**src/rtl/demux16x32_seq_if.sv**
```systemverilog
// Bus bundle for demux16x32_seq.
//   D         write data word
//   S         explicit channel select (used when auto_inc=0)
//   wr_en     write strobe, one word per cycle
//   auto_inc  1: channel from internal pointer, 0: channel from S
//   clr       per-channel clear of valid/ovr
//   Q         registered per-channel data, Q[k] is channel k
//   valid     sticky "holds unread data" per channel
//   ovr       sticky overrun per channel
//   ptr       internal channel pointer
//   wrap      one-cycle pulse on auto pointer wrap 15->0
//   all_valid AND of all valid bits
interface demux16x32_seq_if #(parameter int WIDTH = 32);
    logic [WIDTH-1:0]             D;
    logic [3:0]                   S;
    logic                         wr_en;
    logic                         auto_inc;
    logic [15:0]                  clr;
    logic [15:0][WIDTH-1:0]       Q;
    logic [15:0]                  valid;
    logic [15:0]                  ovr;
    logic [3:0]                   ptr;
    logic                         wrap;
    logic                         all_valid;

    modport master (
        output D, S, wr_en, auto_inc, clr,
        input  Q, valid, ovr, ptr, wrap, all_valid
    );

    modport slave (
        input  D, S, wr_en, auto_inc, clr,
        output Q, valid, ovr, ptr, wrap, all_valid
    );
endinterface

```
**src/rtl/demux16x32_seq.sv**
```systemverilog
// 16-channel registered write demultiplexer with sticky valid/overrun flags
// and an auto-incrementing channel pointer.
//   clk  single clock, rising edge
//   rst  synchronous active-high reset, overrides every other input
//   bus  demux16x32_seq_if slave: write side (D, S, wr_en, auto_inc, clr)
//        in, per-channel state (Q, valid, ovr, ptr, wrap, all_valid) out
module demux16x32_seq #(
    parameter int WIDTH = 32
) (
    input  logic             clk,
    input  logic             rst,
    demux16x32_seq_if.slave  bus
);

    logic [15:0][WIDTH-1:0] q_r;
    logic [15:0]            valid_r;
    logic [15:0]            ovr_r;
    logic [3:0]             ptr_r;
    logic                   wrap_r;
    logic [3:0]             ch;
    logic [15:0]            hit;

    // Channel select follows the auto_inc value of the current cycle.
    always_comb begin
        ch  = bus.auto_inc ? ptr_r : bus.S;
        hit = '0;
        if (bus.wr_en) hit[ch] = 1'b1;
    end

    always_ff @(posedge clk) begin
        if (rst) begin
            q_r     <= '0;
            valid_r <= '0;
            ovr_r   <= '0;
            ptr_r   <= '0;
            wrap_r  <= 1'b0;
        end else begin
            for (int k = 0; k < 16; k++) begin
                if (hit[k]) begin
                    // Write wins over clr for data/valid; a simultaneous clr
                    // still wipes ovr instead of letting it set.
                    q_r[k]     <= bus.D;
                    valid_r[k] <= 1'b1;
                    ovr_r[k]   <= bus.clr[k] ? 1'b0 : (ovr_r[k] | valid_r[k]);
                end else if (bus.clr[k]) begin
                    valid_r[k] <= 1'b0;
                    ovr_r[k]   <= 1'b0;
                end
            end

            // Manual mode tracks S every cycle so switching to auto mode
            // resumes from the last channel addressed explicitly.
            if (bus.auto_inc) begin
                if (bus.wr_en) ptr_r <= ptr_r + 4'd1;
            end else begin
                ptr_r <= bus.S;
            end

            wrap_r <= bus.auto_inc && bus.wr_en && (ptr_r == 4'hF);
        end
    end

    assign bus.Q         = q_r;
    assign bus.valid     = valid_r;
    assign bus.ovr       = ovr_r;
    assign bus.ptr       = ptr_r;
    assign bus.wrap      = wrap_r;
    assign bus.all_valid = &valid_r;

endmodule

```
**src/flat_wrapper.sv**
```systemverilog
// flat-port wrapper written by rule: the top's interface ports become plain ports
module demux16x32_seq_flat 
#(
    parameter int WIDTH = 32
)
  (clk, rst, bus_D, bus_S, bus_wr_en, bus_auto_inc, bus_clr, bus_Q, bus_valid, bus_ovr, bus_ptr, bus_wrap, bus_all_valid);
  demux16x32_seq_if #(.WIDTH(WIDTH)) bus_i ();
  input  logic clk;
  input  logic rst;
  input wire logic [$bits(bus_i.D)-1:0] bus_D;
  input wire logic [$bits(bus_i.S)-1:0] bus_S;
  input wire logic [$bits(bus_i.wr_en)-1:0] bus_wr_en;
  input wire logic [$bits(bus_i.auto_inc)-1:0] bus_auto_inc;
  input wire logic [$bits(bus_i.clr)-1:0] bus_clr;
  output wire logic [$bits(bus_i.Q)-1:0] bus_Q;
  output wire logic [$bits(bus_i.valid)-1:0] bus_valid;
  output wire logic [$bits(bus_i.ovr)-1:0] bus_ovr;
  output wire logic [$bits(bus_i.ptr)-1:0] bus_ptr;
  output wire logic [$bits(bus_i.wrap)-1:0] bus_wrap;
  output wire logic [$bits(bus_i.all_valid)-1:0] bus_all_valid;
  assign bus_i.D = bus_D;
  assign bus_i.S = bus_S;
  assign bus_i.wr_en = bus_wr_en;
  assign bus_i.auto_inc = bus_auto_inc;
  assign bus_i.clr = bus_clr;
  assign bus_Q = bus_i.Q;
  assign bus_valid = bus_i.valid;
  assign bus_ovr = bus_i.ovr;
  assign bus_ptr = bus_i.ptr;
  assign bus_wrap = bus_i.wrap;
  assign bus_all_valid = bus_i.all_valid;
  demux16x32_seq #(.WIDTH(WIDTH)) u_core (.clk(clk), .rst(rst), .bus(bus_i));
endmodule
```
**config.mk**
```make
export PLATFORM = ihp-sg13g2
export DESIGN_NAME = demux16x32_seq_flat
export DESIGN_NICKNAME = d
export VERILOG_FILES = /design/src/rtl/demux16x32_seq_if.sv /design/src/rtl/demux16x32_seq.sv /design/src/flat_wrapper.sv
export SDC_FILE = /design/constraint.sdc
export NUM_CORES = 1
export LEC_CHECK = 0
export ABC_AREA = 1
export BUFFER_PORTS_ARGS = -buffer_cell sg13g2_buf_2
export CAP_MARGIN = 40
export CORE_ASPECT_RATIO = 0.5
export CORE_UTILIZATION = 51
export DETAILED_ROUTE_END_ITERATION = 7
export PLACE_DENSITY = 0.79
export SYNTH_ARGS = -nofsm -noshare
export SYNTH_HDL_FRONTEND = slang
export SYNTH_SLANG_ARGS = --single-unit
```
**constraint.sdc**
```tcl
create_clock -name clk -period 1 [get_ports clk]
set_clock_uncertainty 0.1 [all_clocks]
set_input_delay 0.15 -clock clk [delete_from_list [all_inputs] [get_ports clk]]
set_output_delay 0.15 -clock clk [all_outputs]
set_load 0.1 [all_outputs]
```
==> results of run 1 <==
==> how the worst max path moves through the flow <==
stage / startpoint / end / slack, ns / depth (start not counted)
2_1_floorplan: u_core.bus.valid[2] / bus_all_valid / -0.48 / 2
3_3_place_gp: bus_auto_inc / u_core.bus.Q[52] / -0.40 / 10
3_5_place_dp: bus_auto_inc / u_core.bus.Q[376] / -1.16 / 14
4_1_cts: u_core.bus.valid[11] / bus_all_valid / -0.40 / 3
5_1_grt: u_core.bus.ptr[1] / u_core.bus.ptr[1] / -0.58 / 14
6_report: u_core.bus.ptr[2] / u_core.bus.Q[412] / -0.54 / 11
==> placed cells by master, fill, tap and decap left out <==
cell / count
a21o_1: 1
a21oi_1: 202
a21oi_2: 200
a22oi_1: 6
antennanp: 1
buf_1: 227
buf_16: 350
buf_2: 716
buf_4: 32
buf_8: 253
dfrbpq_1: 529
dfrbpq_2: 20
dlygate4sd3_1: 17
inv_1: 64
inv_2: 2
inv_8: 4
nand2_1: 464
nand2_2: 84
nand3_1: 538
nand4_1: 4
nor2_1: 333
nor2_2: 324
nor2b_1: 1
nor2b_2: 2
nor3_1: 1
nor4_2: 1
o21ai_1: 18
tiehi: 549
==> worst min-delay path, delay by kind of cell <==
kind                   cells  cell delay, ns
AOI/OAI and AO/OA          1            0.08
buffers and inverters      2            0.18
and+or+nand+nor            1            0.08
==> logic make-up after synthesis <==
logic type / Yosys count
other: 1
buffers and inverters: 384
flip-flops: 549
AO/OA/AOI/OAI: 427
AND/OR/NAND/NOR: 1752
==> area by class of cell <==
| cell class | instances | area, µm² |
|---|---|---|
| inverters | 70 | 435 |
| fillers | 2540 | 15200 |
| tie cells | 549 | 3980 |
| multi-input cells | 2179 | 20200 |
| diodes | 1 | 5.44 |
| repair buffers | 1497 | 26300 |
| clock buffers | 98 | 4420 |
| flip-flops and latches | 549 | 26900 |
==> metrics by stage <==
step           instances  hold slack (ns)
2_1_floorplan       3661            0.164
3_3_place_gp        4648            0.167
3_5_place_dp        4666            0.172
4_1_cts             4877          0.00816
5_1_grt             4942           0.0413
6_report            4943            0.105
==> flip-flops by register name, summed over array words and instances (netlist names) <==
| signal | cells |
|---|---|
| u_core.bus.ptr | 4 |
| u_core.bus.valid | 16 |
| u_core.bus.wrap | 1 |
| u_core.bus.Q | 512 |
| u_core.bus.ovr | 16 |
==> report_power, final <==
| part | switching, µW | internal [µW] | total, µW |
|---|---|---|---|
| logic | 6200 | 4760 | 11000 |
| registers | 331 | 30500 | 30900 |
| clock network | 7650 | 14200 | 21800 |
==> routing by layer <==
| layer | part of all wire [%] | global-route usage (%) | wire length [µm] | up-vias |
|---|---|---|---|---|
| Metal5 | 0.56 | 0 | 1140 | - |
| Metal2 | 47 | 46.2 | 96100 | 15600 |
| Metal4 | 17 | 3.04 | 34400 | 118 |
| Metal1 | - | - | - | 13800 |
| Metal3 | 36 | 23.3 | 72600 | 3258 |
==> repair_timing <==
item / 4_1_cts / 5_1_grt
pin swaps: 332 / 261
endpoints found under the setup margin: 1094 / 1098
hold endpoints to repair: 33 / 0
setup buffers: 104 / 95
hold buffers: 17 / 0
gates resized for setup: 691 / 494
==> impl_metrics.toml, run 1 <==
[status]
status = "finished, violations left"
failed_checks = "max-fanout violations, negative setup slack"

[setup_path]
critPathLaunchType = "register"
critPathBufInv = 5
crit_family = "simple AND/OR/NAND/NOR gates"
worstSetupPathType = "register to register"
r2r-end = "u_core.bus.Q[412]"
r2r_cells = 11
cpPeakStageDelay_ns = 0.20
cp_cell_sequence = "nand2_2 > buf_1 > nor2b_2 > buf_2 > nor2_2 > buf_8 > buf_16 > buf_2 > nand3_1 > nand2_1 > nor2_2"
required_ns = 1.12
r2r_start = "u_core.bus.ptr[2]"
regToRegSetupSlack_ns = -0.54
crit_slowest_cell = "dfrbpq_2"
worstPathMaxFanout = 8
worstPathArrival_ns = 1.65
end_kind = "register"

[drt]
ant_nets = 0
drt-total-wl_um = 204000
drtIter0Drc = 4155
routed_via_density = 6.63
vias = 32800
wl_per_cell_um = 41.3
dr.pass1.iters = 7
drc = 0

[global_routing]
grt-ovfl-total = 0
grt.total_usage_pct = 17.5
grt_start_max_net_pins = 17
antenna_found_initial = 0
grt_pass1_vias = 28500
grt_pass1_wl_um = 245000

[sta]
post-route-min-period_ns = 1.54
setup_viol = 983
relSlewSlack_pct = 88.5
finalSetupTns_ns = -225.39
slew_viol_final = 0
timing_hold_violations_final = 0
fmax_mhz = 651
worstMarginPinSlew_ns = 0.288
setup_slack_ns = -0.536
rsz0062_at_grt = "yes"
min_period_over_period_pct = 154
drv_fanout = 1

[yosys]
synth_comb_area_leader = "simple AND/OR/NAND/NOR gates"
synth_area_um2 = 50500
yosysTopAreaCell = "dfrbpq_1"
muxShareOfSynthArea_pct = 0
synth-simple-area-share_pct = 27.7
synthXorXnorAreaFrac_pct = 0
ys_top_cells_by_area = "dfrbpq_1 (53%), nand3_1 (9.7%), nor2_1 (8.5%)"
ys_seq_area_share_pct = 53.2
syn_inst = 3113
ys_ff_latch = 549
yosys-top-cells-count = "nor2_1 (589), dfrbpq_1 (549), nand2_1 (538), nand3_1 (538), a21oi_1 (402)"
syn_avg_cell_area_um2 = 16.2
synth_top_area_share_pct = 53.2
synth_compound_area_share_pct = 7.70
synth_most_common_cell = "nor2_1"
synth_warnings = 1
ys_types = 25
synth-main-ff-cell = "dfrbpq_1"

[cells_and_area]
drive_gt1_share_pct = 40.2
area_growth_pct = 62.8
final_nets = 4988
final_util_pct = 84.4
fin_area_um2 = 82300

[power_and_ir_drop]
power.density_nw_per_um2 = 773
leakage_uw = 2.10
ir_worst_vdd_v = 0.0279
p_total_uw = 63600

[floorplanning]
tap_cells = 0
io_pins = 606
die_area_um2 = 124000
die_y_um = 258
rows = 58
fp.coreArea_um2 = 97400
die_w_um = 480
start_util_pct = 51.8

[clocking]
clkTransAtPathRegs_ns = 0.03
cts_root_buffer = "buf_16"
clk_path_buf_depth = 3
cts-buffers-inserted = 86
cts_tree = "built"
clk_latency_ns = 0.33
h-tree-depth = 4
cts_sinks = 549

[run]
drv_cap = 0

[placed_design]
dpl.hpwl_um = 119000
globalplace.congestion = 0.517
io_buffers = 605
placed_cell_area_um2 = 65400
dpl_worst_slack_ns = -1.16

[worst_hold_path]
hold_path_depth = 4
min_from = "bus_auto_inc"
hold_path_class = "input port to register"
min_to = "u_core.bus.ptr[0]"
No activity file was read; power rests on OpenSTA's default activity.
==> inputs of run 2 (changes only) <==
CORE_UTILIZATION = 60   (was 51)
PLACE_DENSITY = 0.86   (was 0.79)
clock period = 2 ns   (was 1 ns; I/O delays follow)
==> run 2 against run 1 <==
Via count is 16% lower; sequential cell count unchanged; the flow finishes with violations (max-fanout violations); sequential power fell by 50%; wire length is 30% lower; critical endpoint is now u_core.bus.Q[173].
==> impl_metrics.toml, run 2 (same netlist as run 1, synthesis figures left out) <==
[status]
status = "finished, violations left"
failed_checks = "max-fanout violations"

[setup_path]
crit_slowest_cell = "buf_1"
worstPathArrival_ns = 1.83
worstPathMaxFanout = 8
end_kind = "register"
cp_common_cell = "buf_1"
critPathBufInv = 5
r2r-end = "u_core.bus.Q[286]"
required_ns = 2.10
r2r_cells = 10
r2r_start = "u_core.bus.ptr[1]"
regToRegSetupSlack_ns = 0.28
cpPeakStageDelay_ns = 0.19
critPathLaunchType = "input port"
crit_family = "buffers and inverters"
worstSetupPathType = "input port to register"
cp_cell_sequence = "buf_2 > buf_1 > nand2_1 > nor2b_2 > nor2_2 > buf_8 > buf_1 > buf_1 > nand3_1 > nand2_1 > nor2_2"

[drt]
ant_nets = 0
wl_per_cell_um = 31.1
drc = 0
dr.pass1.iters = 5
vias = 27400
drtIter0Drc = 2605
routed_via_density = 5.93
drt-total-wl_um = 144000

[floorplanning]
die_area_um2 = 107000
start_util_pct = 61.5
rows = 53
tap_cells = 0
io_pins = 606
die_w_um = 445
die_y_um = 240
fp.coreArea_um2 = 82100

[worst_hold_path]
hold_path_class = "input port to register"
min_to = "u_core.bus.ovr[12]"
hold_path_depth = 4
min_from = "bus_clr[12]"

[clocking]
cts_tree = "built"
clk_path_buf_depth = 3
clkTransAtPathRegs_ns = 0.03
clk_latency_ns = 0.32
cts-buffers-inserted = 86
cts_root_buffer = "buf_16"
h-tree-depth = 4
cts_sinks = 549

[placed_design]
globalplace.congestion = 0.540
io_buffers = 605
place_inst = 4525
dpl.hpwl_um = 111000

[sta]
drv_fanout = 1
post-route-min-period_ns = 1.73
fmax_mhz = 580
min_period_over_period_pct = 86.3
finalSetupTns_ns = 0
rsz0062_at_grt = "no"
relSlewSlack_pct = 78.9
slew_viol_final = 0
worstMarginPinSlew_ns = 0.530
timing_hold_violations_final = 0
setup_viol = 0

[cells_and_area]
largest_reg_flops = 512
nFillCells = 3366
final_cells = 4625
final_common_cell = "buf_2"
area_growth_pct = 26.8
drive_gt1_share_pct = 19.5
final_cell_mix = "buf_2 (676), nor2_1 (589), dfrbpq_1 (549), tiehi (549)"
final_nets = 4671
n_antenna_cell = 0

[run]
drv_cap = 0

[power_and_ir_drop]
pwr-share-comb_pct = 10.5
pwr-share-clk_pct = 36.5
internal_power_uw = 23000
swShare_pct = 20.8
p_total_uw = 29100
leakage_uw = 1.58
ir_worst_vdd_v = 0.0138
power.density_nw_per_um2 = 454
p_switching_uw = 6060
p_seq_share_pct = 52.9

[global_routing]
grt-ovfl-total = 0
grt.total_usage_pct = 16.9
grt_pass1_vias = 25700
grt_pass1_wl_um = 207000
antenna_found_initial = 0
grt_start_max_net_pins = 17
## run 2: layer usage
metal / vias up / share of wire [%] / global-route usage, % / routed length, µm
Metal2: 12600 / 51 / 43.8 / 73200
Metal3: 1758 / 38 / 22.9 / 54100
Metal1: 13100 / - / - / -
Metal5: - / 0.33 / 0.0923 / 476
Metal4: 36 / 11 / 2.99 / 16200
## run 2: through the flow
step	hold slack, ns	setup slack [ns]	util, %	area, µm²
2_1_floorplan	0.314	0.193	-	54500
3_3_place_gp	0.176	0.229	72.5	59500
3_5_place_dp	0.177	0.109	72.6	59600
4_1_cts	0.00528	0.342	78.0	64100
5_1_grt	0.0191	0.223	78.0	64100
6_report	0.0576	0.274	78.0	64100
## run 2: cell type report
class	count	area, µm²	area share (%)
clock buffer	98	4420	6.91
inverter	70	414	0.646
multi-input combinational	2179	17900	27.9
sequential	549	26900	42.0
tie	549	3980	6.22
timing repair buffer	1180	10400	16.3
## run 2: power by group through the flow
stage / Clock [µW] / Sequential [µW] / Combinational, µW
after floorplan: 0 / 16400 / 1440
after global placement: 0 / 15500 / 2890
after detailed placement: 0 / 15500 / 2960
after CTS: 10600 / 15400 / 2990
after global routing: 11000 / 15400 / 3240
final: 10600 / 15400 / 3060
## run 2: worst reg2reg max path, stage by stage, from the launching register on
cell,delay (ns)
dfrbpq_1,0.22
nand2_2,0.06
nand3_1,0.13
nor2_2,0.24
buf_2,0.21
buf_8,0.12
buf_2,0.09
buf_1,0.19
nand3_1,0.14
nand2_1,0.07
nor2_1,0.04
## run 2: worst max path at each step
stage | startpoint | end | slack (ns) | depth (start not counted)
after floorplan | u_core.bus.valid[6] | bus_all_valid | 0.19 | 2
after global placement | bus_auto_inc | u_core.bus.Q[243] | 0.23 | 11
after detailed placement | bus_auto_inc | u_core.bus.Q[284] | 0.11 | 12
after CTS | u_core.bus.ptr[3] | u_core.bus.Q[173] | 0.34 | 9
after global routing | u_core.bus.ptr[1] | u_core.bus.Q[284] | 0.22 | 10
final | bus_auto_inc | u_core.bus.Q[173] | 0.27 | 11
## run 2: what timing repair did
action / CTS / global route
resized for setup: 0 / 0
hold buffers: 2 / 0
setup buffers: 0 / 0
setup endpoints to repair: 0 / 0
endpoints found under the hold margin: 2 / 0
==> inputs of run 3 (changes only) <==
SETUP_SLACK_MARGIN = 0.4   (was default)
==> run 3 against run 2 <==
Utilization is 0.15 points lower; final cell count is 0.32% lower; register-to-register slack better by 0.14 ns; critical endpoint is now u_core.bus.Q[257]; first-iteration DRC count is 1.8% lower; the run still ends with max-fanout violations unresolved; worst hold slack better by 0.0075 ns; fmax is 9.0% higher; count of clock-buffer cells in the layout stayed put; highest routed layer unchanged; non-clock buffer count is 15 lower.
==> impl_metrics.toml, run 3 (same netlist as run 1, synthesis figures left out) <==
[setup_path]
critPathBufInv = 4
end_kind = "register"
cp_cell_sequence = "nand2_2 > nand3_1 > buf_4 > nor2_2 > buf_4 > nand2_2 > inv_4 > buf_1 > nor2_1 > nor2_1"
worstPathArrival_ns = 1.67
worstSetupPathType = "register to register"
crit_family = "buffers and inverters"
cpPeakStageDelay_ns = 0.21
critPathLaunchType = "register"
worstPathMaxFanout = 8
crit_slowest_cell = "dfrbpq_1"
required_ns = 2.09

[global_routing]
grt_pass1_wl_um = 209000
antenna_found_initial = 0
grt_start_max_net_pins = 17
grt-ovfl-total = 0
grt_pass1_vias = 25900
grt.total_usage_pct = 16.9

[cells_and_area]
n_antenna_cell = 0
drive_gt1_share_pct = 20.3
final_nets = 4656
largest_reg_flops = 512
final_common_cell = "buf_2"
area_growth_pct = 26.6
nFillCells = 3323
final_cell_mix = "buf_2 (692), nor2_1 (589), tiehi (549), nand2_1 (538), nand3_1 (538)"

[clocking]
clk_latency_ns = 0.32
clkTransAtPathRegs_ns = 0.03
cts_tree = "built"
cts_root_buffer = "buf_16"
cts_sinks = 549
cts-buffers-inserted = 86
clk_path_buf_depth = 3
hold_buffers = 0
h-tree-depth = 4

[sta]
drv_fanout = 1
post-route-min-period_ns = 1.58
setup_viol = 0
relSlewSlack_pct = 77.7
fmax_mhz = 632
min_period_over_period_pct = 79.2
rsz0062_at_grt = "yes"
slew_viol_final = 0
worstMarginPinSlew_ns = 0.560
timing_hold_violations_final = 0
finalSetupTns_ns = 0
setup_slack_ns = 0.417

[placed_design]
globalplace.congestion = 0.550
dpl.hpwl_um = 111000
dpl_worst_slack_ns = 0.158
io_buffers = 605

[drt]
drc = 0
wl_per_cell_um = 31.2
vias = 27400
routed_via_density = 5.94
dr.pass1.iters = 5
ant_nets = 0
drt-total-wl_um = 144000
drtIter0Drc = 2558

[power_and_ir_drop]
ir_worst_vdd_v = 0.00846
internal_power_uw = 23000
leakage_uw = 1.59
pwr-share-clk_pct = 36.5
p_seq_share_pct = 53.0
power.density_nw_per_um2 = 454
p_switching_uw = 6040
pwr-share-comb_pct = 10.5
swShare_pct = 20.8
p_total_uw = 29100

[run]
drv_cap = 0

[floorplanning]
die_area_um2 = 107000
fp.coreArea_um2 = 82100
rows = 53
io_pins = 606
die_w_um = 445
tap_cells = 0
die_y_um = 240
start_util_pct = 61.5

[worst_hold_path]
hold_path_class = "input port to register"

[status]
status = "finished, violations left"
failed_checks = "max-fanout violations"
[run 3: cell types whose count changed in the layout (fill, tap and decap cells not counted), sizes merged]
cell         previous run  this run
buf                  1276      1263
dlygate4sd3             2         0
[run 3: worst min-delay path, cell delays in order]
cell and delay [ns]:
buf_2 0.05, inv_1 0.04, nand2_1 0.03, a21oi_1 0.03
[run 3: power by group through the flow]
stage          clock network (µW)  registers, µW  logic [µW]
4_1_cts                     10600          15400        2960
2_1_floorplan                   0          16400        1440
6_report                    10600          15400        3040
5_1_grt                     11000          15400        3230
3_3_place_gp                    0          15500        2870
3_5_place_dp                    0          15500        2930
[run 3: stage by stage]
stage	cells	utilization (%)	hold WS (ns)	area, µm²
after floorplan	3661	-	0.314	54500
after global placement	4506	72.4	0.174	59400
after detailed placement	4508	72.4	0.179	59400
after CTS	4606	77.8	0.00762	63900
after global routing	4610	77.9	0.0211	63900
final	4610	77.9	0.0651	63900
[run 3: what timing repair did]
item                       4_1_cts  5_1_grt
setup endpoints to repair        4      138
gates resized for setup          1       13
pin swaps                        0        3
setup buffers                    0        4
[run 3: layout make-up]
class,instances,area (µm²),share of cell area [%]
Tie cell,549,3980,6.23
Inverter,70,414,0.647
Sequential cell,549,26900,42.1
Clock buffer,98,4420,6.92
Timing Repair Buffer,1165,10300,16.1
Multi-Input combinational cell,2179,17900,28.0
[run 3: final timing paths]
check	start	endpoint	slack [ns]	depth (start not counted)
hold / removal	bus_clr[1]	u_core.bus.ovr[1]	0.07	4
setup / recovery	u_core.bus.ptr[1]	u_core.bus.Q[257]	0.42	10
hold reg to reg	u_core.bus.Q[102]	u_core.bus.Q[102]	0.19	2
setup reg to reg	u_core.bus.ptr[1]	u_core.bus.Q[257]	0.42	10
[run 3: per-layer routing]
layer	track usage [%]	wire [µm]
Metal4	2.69	15400
Metal5	0	208
Metal2	44.2	74100
Metal3	22.9	54300
